## config.mk

```make
export PLATFORM = asap7
export DESIGN_NAME = instruction_fetch
export DESIGN_NICKNAME = d
export VERILOG_FILES = /design/src/rtl/instruction_fetch.sv
export SDC_FILE = /design/constraint.sdc
export NUM_CORES = 1
export LEC_CHECK = 0
export BUFFER_PORTS_ARGS = -buffer_cell BUFx3_ASAP7_75t_R
export CORE_MARGIN = 1
export CORE_UTILIZATION = 38
export CORNER = WC
export DETAILED_ROUTE_END_ITERATION = 16
export PLACE_DENSITY = 0.7
export SYNTH_ARGS = -nofsm -noshare
export SYNTH_HDL_FRONTEND = slang
export SYNTH_SLANG_ARGS = --single-unit
```

## constraint.sdc

```tcl
# times in ps, capacitances in fF
create_clock -name clk -period 730 [get_ports clk]
set_input_delay 73 -clock clk [delete_from_list [all_inputs] [get_ports clk]]
set_output_delay 73 -clock clk [all_outputs]
set_load 5 [all_outputs]
```

## src/rtl/instruction_fetch.sv

```systemverilog
// Instruction-fetch front end.
// Owns the fetch PC and issues one word read at a time to instruction memory.
// Each fetched word is handed to decode together with its PC.
// A redirect retargets the PC in any state. If a response is still owed to an
// abandoned request, that response is swallowed through the single drop flag.
module instruction_fetch #(
    parameter int              ADDR_W   = 32,
    parameter int              DATA_W   = 32,
    parameter logic [ADDR_W-1:0] RESET_PC = '0
) (
    input  logic              clk,
    input  logic              reset_n,
    input  logic              redirect_valid,
    input  logic [ADDR_W-1:0] redirect_pc,
    output logic              imem_req_valid,
    input  logic              imem_req_ready,
    output logic [ADDR_W-1:0] imem_req_addr,
    input  logic              imem_rsp_valid,
    input  logic [DATA_W-1:0] imem_rsp_data,
    output logic              if_valid,
    input  logic              if_ready,
    output logic [DATA_W-1:0] if_instr,
    output logic [ADDR_W-1:0] if_pc
);

    localparam logic [1:0] REQ  = 2'd0;
    localparam logic [1:0] WAIT = 2'd1;
    localparam logic [1:0] HOLD = 2'd2;

    logic [1:0]        state;
    logic [ADDR_W-1:0] fetch_pc;
    logic [ADDR_W-1:0] req_pc;
    logic              drop;
    logic [ADDR_W-1:0] redirect_tgt;
    logic              rsp_take;
    logic              rsp_discard;
    logic              unused_redirect_lsb;

    // Low address bits of a redirect are ignored; targets are always word aligned.
    assign redirect_tgt        = {redirect_pc[ADDR_W-1:2], 2'b00};
    assign unused_redirect_lsb = ^redirect_pc[1:0];

    // A response in WAIT is either kept or discarded.
    // It is discarded if it belongs to an abandoned request, or if a redirect lands in the same cycle.
    assign rsp_take    = (state == WAIT) && imem_rsp_valid && !drop && !redirect_valid;
    assign rsp_discard = (state == WAIT) && imem_rsp_valid && (drop || redirect_valid);

    // Request is masked during reset so memory never sees a stale request.
    assign imem_req_valid = reset_n && (state == REQ);
    assign imem_req_addr  = fetch_pc;

    // A redirect kills the held instruction in the same cycle, so no transfer can occur.
    assign if_valid = (state == HOLD) && !redirect_valid;

    // Fetch state machine
    always_ff @(posedge clk or negedge reset_n) begin
        if (!reset_n) begin
            state <= REQ;
        end else begin
            case (state)
                REQ: begin
                    if (imem_req_ready) state <= WAIT;
                end
                WAIT: begin
                    if (rsp_take)         state <= HOLD;
                    else if (rsp_discard) state <= REQ;
                end
                HOLD: begin
                    if (redirect_valid || if_ready) state <= REQ;
                end
                default: state <= REQ;
            endcase
        end
    end

    // Drop flag: set when the outstanding response must be discarded, cleared when that response arrives.
    // The flag is a single bit because at most one request is ever outstanding.
    always_ff @(posedge clk or negedge reset_n) begin
        if (!reset_n) begin
            drop <= 1'b0;
        end else if (rsp_discard) begin
            drop <= 1'b0;
        end else if (redirect_valid && (((state == REQ) && imem_req_ready) || (state == WAIT))) begin
            drop <= 1'b1;
        end
    end

    // Fetch PC: a redirect has priority; otherwise the PC advances past each kept response (wraps modulo 2^ADDR_W).
    always_ff @(posedge clk or negedge reset_n) begin
        if (!reset_n) begin
            fetch_pc <= RESET_PC;
        end else if (redirect_valid) begin
            fetch_pc <= redirect_tgt;
        end else if (rsp_take) begin
            fetch_pc <= req_pc + ADDR_W'(4);
        end
    end

    // Remember the address of the accepted request so the response can be tagged with it.
    always_ff @(posedge clk or negedge reset_n) begin
        if (!reset_n) begin
            req_pc <= RESET_PC;
        end else if ((state == REQ) && imem_req_ready) begin
            req_pc <= fetch_pc;
        end
    end

    // Capture instruction and PC for decode; held stable through HOLD.
    always_ff @(posedge clk or negedge reset_n) begin
        if (!reset_n) begin
            if_instr <= '0;
            if_pc    <= '0;
        end else if (rsp_take) begin
            if_instr <= imem_rsp_data;
            if_pc    <= req_pc;
        end
    end

endmodule
```

## asap7_excerpts/config.mk

```make
# Some lines of asap7/config.mk
# The design's config.mk overrides what is set with ?=.
export DONT_USE_CELLS          = *x1p*_ASAP7* *xp*_ASAP7*
export DONT_USE_CELLS          += SDF* ICG*
export MIN_ROUTING_LAYER       ?= M2
export MIN_CLK_ROUTING_LAYER   ?= M4
export MAX_ROUTING_LAYER       ?= M7
```

## asap7_excerpts/tech.lef

```lef
# Some lines of asap7/lef/asap7_tech_1x_201209.lef
LAYER M1
  TYPE ROUTING ;
  DIRECTION VERTICAL ;
  PITCH 0.036 ;
  WIDTH 0.018 ;
END M1
LAYER M2
  TYPE ROUTING ;
  DIRECTION HORIZONTAL ;
  WIDTH 0.018 ;
  PITCH 0.045 0.036 ;
END M2
LAYER M3
  TYPE ROUTING ;
  DIRECTION VERTICAL ;
  PITCH 0.036 ;
  WIDTH 0.018 ;
END M3
LAYER M4
  TYPE ROUTING ;
  DIRECTION HORIZONTAL ;
  PITCH 0.048 ;
  WIDTH 0.024 ;
END M4
LAYER M5
  TYPE ROUTING ;
  DIRECTION VERTICAL ;
  PITCH 0.048 ;
  WIDTH 0.024 ;
END M5
LAYER M6
  TYPE ROUTING ;
  DIRECTION HORIZONTAL ;
  PITCH 0.064 ;
  WIDTH 0.032 ;
END M6
LAYER M7
  TYPE ROUTING ;
  DIRECTION VERTICAL ;
  PITCH 0.064 ;
  WIDTH 0.032 ;
  TYPE ROUTING ;
  DIRECTION VERTICAL ;
END M7
# Some lines of asap7/lef/asap7sc7p5t_28_R_1x_220121a.lef
SITE asap7sc7p5t
  CLASS CORE ;
  SIZE 0.054 BY 0.270 ;
END asap7sc7p5t
```

## asap7_excerpts/setRC.tcl

```tcl
# Some lines of asap7/setRC.tcl
# kohm/um and fF/um, for estimates until the routed wires are extracted.
set_layer_rc -layer M2 -resistance 4.62311E-02 -capacitance 1.84542E-01
set_layer_rc -layer M3 -resistance 3.63251E-02 -capacitance 1.53955E-01
set_layer_rc -layer M4 -resistance 2.03083E-02 -capacitance 1.89434E-01
set_layer_rc -layer M5 -resistance 1.93005E-02 -capacitance 1.71593E-01
set_layer_rc -layer M6 -resistance 1.18619E-02 -capacitance 1.76146E-01
set_layer_rc -layer M7 -resistance 1.25311E-02 -capacitance 1.47030E-01
set_wire_rc -signal -resistance 3.23151E-02 -capacitance 1.73323E-01
set_wire_rc -clock -resistance 5.13971E-02 -capacitance 1.44549E-01
```

## asap7_excerpts/cells.lib

```liberty
/* An excerpt, not the whole library; the values are those that the flow read. Cells: for some kinds
   of gate, the type with the most total area after synthesis. Some cells of the worst setup path
   after layout are included. Some of that path's arcs have their delay table, with only the index
   points near the path's slews and loads. Of an arc's conditions, only those that set its delay on
   the path are kept. All files have the units and conditions of the first. Other cells, attributes
   and tables are omitted. */
/* asap7/lib/NLDM/asap7sc7p5t_AO_RVT_SS_nldm_211120.lib.gz */
library (asap7sc7p5t_AO_RVT_SS_nldm_211120) {
  delay_model : table_lookup;
  capacitive_load_unit (1,ff);
  leakage_power_unit : "1pW";
  time_unit : "1ps";
  voltage_unit : "1V";
  nom_temperature : 100;
  nom_voltage : 0.63;
  operating_conditions (PVT_0P63V_100C) {
    process : 1;
    temperature : 100;
    voltage : 0.63;
  }
  cell (AO21x1_ASAP7_75t_R) {
    area : 0.08748;
    leakage_power () {
      value : 1595.57;
    }
    pin (Y) {
      direction : output;
      function : "(A1 * A2) + (B)";
    }
    pin (A1) {
      direction : input;
      capacitance : 0.514506;
    }
    pin (A2) {
      direction : input;
      capacitance : 0.528252;
    }
    pin (B) {
      direction : input;
      capacitance : 0.529141;
    }
  }
}
/* asap7/lib/NLDM/asap7sc7p5t_INVBUF_RVT_SS_nldm_220122.lib.gz */
library (asap7sc7p5t_INVBUF_RVT_SS_nldm_211120) {
  cell (INVx1_ASAP7_75t_R) {
    area : 0.04374;
    leakage_power () {
      value : 707.158;
    }
    pin (Y) {
      direction : output;
      function : "!A";
    }
    pin (A) {
      direction : input;
      capacitance : 0.578766;
    }
  }
}
/* asap7/lib/NLDM/asap7sc7p5t_OA_RVT_SS_nldm_211120.lib.gz */
library (asap7sc7p5t_OA_RVT_SS_nldm_211120) {
  lu_table_template (delay_template_7x7_x1) {
    variable_1 : input_net_transition;
    variable_2 : total_output_net_capacitance;
  }
  cell (OA211x2_ASAP7_75t_R) {
    area : 0.11664;
    pin (Y) {
      direction : output;
      function : "(A1 * B * C) + (A2 * B * C)";
      timing () {
        related_pin : "B";
        timing_sense : positive_unate;
        timing_type : combinational;
        when : "(A1 * A2 * C)";
        cell_fall (delay_template_7x7_x1) {
          index_1 ("10, 20, 40");
          index_2 ("1.44, 2.88");
          values ( \
            "54.3689, 60.5942", \
            "57.5715, 63.7942", \
            "64.5959, 70.8144" \
          );
        }
      }
    }
    pin (A1) {
      direction : input;
      capacitance : 0.452518;
    }
    pin (A2) {
      direction : input;
      capacitance : 0.481403;
    }
    pin (B) {
      direction : input;
      capacitance : 0.364942;
    }
    pin (C) {
      direction : input;
      capacitance : 0.375156;
    }
  }
  cell (OA21x2_ASAP7_75t_R) {
    area : 0.10206;
    leakage_power () {
      value : 2495.68;
    }
    pin (Y) {
      direction : output;
      function : "(A1 * B) + (A2 * B)";
    }
    pin (A1) {
      direction : input;
      capacitance : 0.513005;
    }
    pin (A2) {
      direction : input;
      capacitance : 0.542924;
    }
    pin (B) {
      direction : input;
      capacitance : 0.531608;
    }
  }
}
/* asap7/lib/NLDM/asap7sc7p5t_SEQ_RVT_SS_nldm_220123.lib */
library (asap7sc7p5t_SEQ_RVT_SS_nldm_220123) {
  lu_table_template (delay_template_7x7) {
    variable_1 : input_net_transition;
    variable_2 : total_output_net_capacitance;
  }
  cell (DFFASRHQNx1_ASAP7_75t_R) {
    area : 0.37908;
    leakage_power () {
      value : 4004.39;
    }
    pin (QN) {
      direction : output;
      function : "IQN";
      timing () {
        related_pin : "CLK";
        timing_sense : non_unate;
        timing_type : rising_edge;
        cell_fall (delay_template_7x7) {
          index_1 ("20, 40");
          index_2 ("2.88, 5.76");
          values ( \
            "109.433, 129.978", \
            "116.347, 136.878" \
          );
        }
      }
    }
    pin (CLK) {
      direction : input;
      capacitance : 0.433982;
    }
    pin (D) {
      direction : input;
      capacitance : 0.527811;
    }
    pin (RESETN) {
      direction : input;
      capacitance : 0.704025;
    }
    pin (SETN) {
      direction : input;
      capacitance : 1.02641;
    }
    ff (IQN,IQNN) {
      clear : "!SETN";
      clocked_on : "CLK";
      next_state : "!D";
      preset : "!RESETN";
    }
  }
}
/* asap7/lib/NLDM/asap7sc7p5t_SIMPLE_RVT_SS_nldm_211120.lib.gz */
library (asap7sc7p5t_SIMPLE_RVT_SS_nldm_211120) {
  lu_table_template (delay_template_7x7_x1) {
    variable_1 : input_net_transition;
    variable_2 : total_output_net_capacitance;
  }
  cell (NAND2x1_ASAP7_75t_R) {
    area : 0.08748;
    leakage_power () {
      value : 1019.9;
    }
    pin (Y) {
      direction : output;
      function : "(!A) + (!B)";
    }
    pin (A) {
      direction : input;
      capacitance : 0.924899;
    }
    pin (B) {
      direction : input;
      capacitance : 0.924444;
    }
  }
  cell (OR3x1_ASAP7_75t_R) {
    area : 0.08748;
    pin (Y) {
      direction : output;
      function : "(A) + (B) + (C)";
      timing () {
        related_pin : "B";
        timing_sense : positive_unate;
        timing_type : combinational;
        cell_fall (delay_template_7x7_x1) {
          index_1 ("80, 160");
          index_2 ("11.52, 23.04");
          values ( \
            "116.881, 172.776", \
            "129.31, 185.488" \
          );
        }
      }
    }
    pin (A) {
      direction : input;
      capacitance : 0.549179;
    }
    pin (B) {
      direction : input;
      capacitance : 0.510903;
    }
    pin (C) {
      direction : input;
      capacitance : 0.511424;
    }
  }
  cell (OR4x1_ASAP7_75t_R) {
    area : 0.10206;
    pin (Y) {
      direction : output;
      function : "(A) + (B) + (C) + (D)";
      timing () {
        related_pin : "C";
        timing_sense : positive_unate;
        timing_type : combinational;
        cell_fall (delay_template_7x7_x1) {
          index_1 ("40, 80, 160");
          index_2 ("1.44, 2.88, 5.76");
          values ( \
            "68.4598, 78.5703, 95.2756", \
            "74.97, 85.1382, 101.969", \
            "84.1589, 94.863, 112.248" \
          );
        }
      }
    }
    pin (A) {
      direction : input;
      capacitance : 0.553988;
    }
    pin (B) {
      direction : input;
      capacitance : 0.50988;
    }
    pin (C) {
      direction : input;
      capacitance : 0.505853;
    }
    pin (D) {
      direction : input;
      capacitance : 0.524946;
    }
  }
  cell (OR5x1_ASAP7_75t_R) {
    area : 0.11664;
    pin (Y) {
      direction : output;
      function : "(A) + (B) + (C) + (D) + (E)";
      timing () {
        related_pin : "B";
        timing_sense : positive_unate;
        timing_type : combinational;
        cell_fall (delay_template_7x7_x1) {
          index_1 ("80, 160");
          index_2 ("5.76, 11.52");
          values ( \
            "114.054, 145.009", \
            "126.615, 158.249" \
          );
        }
      }
      timing () {
        related_pin : "E";
        timing_sense : positive_unate;
        timing_type : combinational;
        cell_fall (delay_template_7x7_x1) {
          index_1 ("40, 80");
          index_2 ("0.72, 1.44");
          values ( \
            "76.7967, 83.8743", \
            "81.9727, 89.0235" \
          );
        }
      }
    }
    pin (A) {
      direction : input;
      capacitance : 0.483058;
    }
    pin (B) {
      direction : input;
      capacitance : 0.434739;
    }
    pin (C) {
      direction : input;
      capacitance : 0.433194;
    }
    pin (D) {
      direction : input;
      capacitance : 0.434474;
    }
    pin (E) {
      direction : input;
      capacitance : 0.47167;
    }
  }
}
```

# Use of the excerpt's cells after synthesis
# synth_cell_usage
cell,n,total_area_um2
DFFASRHQNx1,131,49.659
OA21x2,62,6.328
NAND2x1,65,5.686
INVx1,111,4.855
AO21x1,45,3.937
OR3x1,19,1.662
OR4x1,15,1.531
OA211x2,9,1.050
OR5x1,4,0.467
other types (22),170,17.263
all cells,631,92.437

# Slew, load and delay along the final worst setup path
# With extracted wires. A load is pins plus wire; the timer also models wire resistance, so a delay can differ from the table's value at that load.
# layout_launch
kind,register -> register
launch_clk_at_ps,121.8
# layout_arcs
cell,arc,edges,wire_delay_in_ps,input_slew_ps,output_load_fF,arc_delay_ps
DFFASRHQNx1,CLK to QN,rise to fall,0.0,22.4,5.01,125.1
OR5x1,B to Y,fall to fall,0.5,83.9,6.16,116.3
OR3x1,B to Y,fall to fall,1.2,84.0,11.52,116.2
OR4x1,C to Y,fall to fall,2.2,132.3,2.78,90.6
OR5x1,E to Y,fall to fall,0.2,46.3,0.52,75.6
OA211x2,B to Y,fall to fall,0.0,25.7,0.62,56.0
# layout_capture
arrival_time_ps,705.8
required_time_ps,839.0
slack_ps,133.1

==> flow_summary.json <==
{
  "cell_area_after_placement_sq_um": 114,
  "worst_skew_pair.late_latency_ps": 123,
  "synth.cell_area_sq_um": 92.4,
  "tightest_slew_ps": 267,
  "dieWidth_microns": 17.6,
  "core_area_sq_um": 239,
  "register_to_register_setup_slack_ps": 133,
  "avgViaCountPerCell": 6.40,
  "portion_of_the_post_synthesis_area_used_by_sequential_elements_pct": 53.7,
  "cp.arrival_ps": 706,
  "max-slew-margin-rel_pct": 16.6,
  "die_area_sq_um": 310,
  "max-cap-violations": 0,
  "power_leakage_nw": 1210,
  "path_cells": "OR5x1 -> OR3x1 -> OR4x1 -> OR5x1 -> OA211x2",
  "totalPowerFinal_uw": 872,
  "p_per_area_nw_per_um2": 7090,
  "cts-root-buf": "BUFx4",
  "post-dp-hpwl_microns": 1480,
  "syn-mean-instance-area_sq_um": 0.146,
  "timing.critical_path.to_type": "flip-flop",
  "slew_viol_final": 0,
  "first_global_vias": 6489,
  "tns_ps": 0,
  "synth_seq_cells": 131,
  "synth_area_leader_cell": "DFFASRHQNx1",
  "initial_core_utilization_pct": 38.6,
  "final_weighted_congestion_of_routability_driven_global_placement": 0.550,
  "drt-wirelength-per-cell_microns": 1.93,
  "yosysWarningCount": 1,
  "grt_start_max_net_pins": 71,
  "clk_pin_slew_ps": 22,
  "cts_htree_levels": 4,
  "ir_drop_v": 0.00246,
  "pin_count": 168,
  "worstSetupPathType": "flip-flop to flip-flop",
  "worst-endpoint-required_ps": 839,
  "tritoncts_clock_tree": "built",
  "floorplan.rows": 57,
  "postSynth.topFlopCell": "DFFASRHQNx1",
  "final_antenna_net_count": 0,
  "final.setup_skew_ps": 8.07,
  "dr_drc_count": 0,
  "netlist_top_cells_area": "DFFASRHQNx1, OA21x2, NAND2x1, INVx1, AO21x1",
  "vias": 7010,
  "timing.critical_path.slowest_cell_delay_ps": 125,
  "syn_to_final_growth_pct": 33.1,
  "design_area_sq_um": 123,
  "critical_path.slowest_cell": "DFFASRHQNx1",
  "finish.net_count": 1039,
  "final_cell_count_no_fill": 1096,
  "worst-path-max-fanout": 14,
  "cts.sink_count": 131,
  "drt-initial-drc-count": 123,
  "worstSetupStartpointType": "flip-flop",
  "timing.fmax_mhz": 1680,
  "synthMostInstantiatedCell": "DFFASRHQNx1",
  "critPathMostFrequentCell": "OR5x1",
  "grt_util_all_layers_pct": 8.41,
  "die_height_microns": 17.6,
  "ys_async_sr_fraction_pct": 100,
  "post_route_cells_drive_above_1_share_pct": 40.1,
  "tritoncts.num_buffers": 17,
  "global_route_total_overflow": 0,
  "setup_viol_count_final": 0,
  "synth.lib_cells_used.distinct": 31,
  "min_period_ps": 597,
  "drt_first_pass_iters": 4,
  "synthesis.instances": 631,
  "fin_crit_sh_pct": 81.8,
  "placedCellCount": 1005,
  "report.final.hold_viol_count": 0,
  "clock_tree.buffer_depth": 2,
  "share_of_yosys_cell_area_claimed_by_the_top_area_cell_type_pct": 53.7,
  "n_fill_cell": 1245,
  "yosys-top-cells-count": "DFFASRHQNx1, INVx1, NAND2x1",
  "worstHoldPathType": "input pin to flip-flop",
  "cts_setup_buffers": 0,
  "port_buffers": 165,
  "post_cts.resized_instances": 0,
  "run_status": "finished, final reports clean",
  "rsz0062_at_grt": "false",
  "route.final.wire_length_microns": 2110,
  "inserted_diodes": 0,
  "grt_pass1_wl_microns": 3280
}
==> metrics by stage <==
stage,hold slack (ps),setup WS [ps],util (%)
final,8.13,133,51.4
after global routing,1.18,119,51.4
after CTS,0.358,134,51.2
after detailed placement,83.0,142,47.4
after global placement,82.6,147,47.4
after floorplan,44.8,202,-
==> what timing repair did <==
action,in CTS,in global routing
endpoints found under the hold margin,83,7
setup endpoints to repair,0,0
hold buffers,52,7
==> layer usage <==
layer,wire length [microns],vias to the layer above,share of wire (%),GRT usage [%]
M1,-,2595,-,-
M2,802,3894,38,19.1
M3,1010,394,48,16.7
M4,184,125,8.7,2.71
M5,110,2,5.2,2.98
M6,0,0,0,0
M7,0,-,0,0
==> cell families (layout without fill, tap and decap cells) <==
family | Yosys count | after routing | synth area share [%]
other | 1 | 131 | 0.0473
buffers and inverters | 157 | 378 | 8.97
AOI/OAI and AO/OA | 167 | 167 | 19.6
xor gates and xnor gates | 8 | 8 | 1.39
DFF | 131 | 131 | 53.7
and+or+nand+nor | 167 | 167 | 16.2
==> power breakdown <==
group          total, mW  switching, mW  internal (mW)
Combinational      0.377          0.206          0.171
Sequential         0.325         0.0572          0.267
Clock              0.171         0.0698          0.101
Total              0.872          0.333          0.539
==> cell type report <==
cell class,instances,area (sq um),area share (%)
Clock buffer,22,4.33,3.52
Clock inverter,10,0.846,0.687
Inverter,111,4.86,3.95
Multi-Input combinational cell,342,34.4,28.0
Sequential cell,131,49.7,40.4
Tap cell,114,3.32,2.70
Tie cell,131,5.73,4.66
Timing Repair Buffer,235,19.9,16.1
==> cells in the final DEF, fill, tap and decap left out, types with 4 or more instances in the layout <==
cell / Yosys / routed
BUFx10: 0 / 19
NAND2x1: 65 / 65
DFFASRHQNx1: 131 / 131
OAI22x1: 4 / 4
AOI21x1: 10 / 10
OR4x1: 15 / 15
BUFx3: 1 / 166
NOR2x1: 6 / 6
OAI21x1: 8 / 8
AO21x1: 45 / 45
INVx1: 111 / 111
INVx4: 0 / 4
AO221x1: 10 / 10
TIEHIx1: 1 / 131
BUFx2: 44 / 64
AND3x1: 11 / 11
INVx3: 0 / 4
AO22x1: 9 / 9
OA21x2: 62 / 62
OR5x1: 4 / 4
XOR2x2: 5 / 5
OR2x2: 6 / 6
OA211x2: 9 / 9
OR3x1: 19 / 19
AND2x2: 38 / 38
==> worst max-delay path: cells and delay by family, from the launching register on <==
family | cells | cell delay (ps)
AO/OA/AOI/OAI | 1 | 56
AND/OR/NAND/NOR | 4 | 399
flip-flops | 1 | 125
==> worst paths after layout <==
path,start,end,cells after the start
max,req_pc[3]$_DFFE_PN0P_,imem_req_addr[25]$_DFFE_PN0P_,5
min,redirect_pc[15],imem_req_addr[15]$_DFFE_PN0P_,3
max reg2reg,req_pc[3]$_DFFE_PN0P_,imem_req_addr[25]$_DFFE_PN0P_,5
min reg2reg,if_pc[21]$_DFFE_PN0P_,if_pc[21]$_DFFE_PN0P_,1
max in group asynchronous,reset_n,req_pc[3]$_DFFE_PN0P_,3
min in group asynchronous,reset_n,imem_req_addr[25]$_DFFE_PN0P_,3
==> flip-flops by register name, summed over array words and instances, names as in the netlist <==
register and cells:
if_instr 32, state 2, if_pc 32, drop 1
req_pc 32, imem_req_addr 32
No activity file was read; power rests on OpenSTA's default activity.
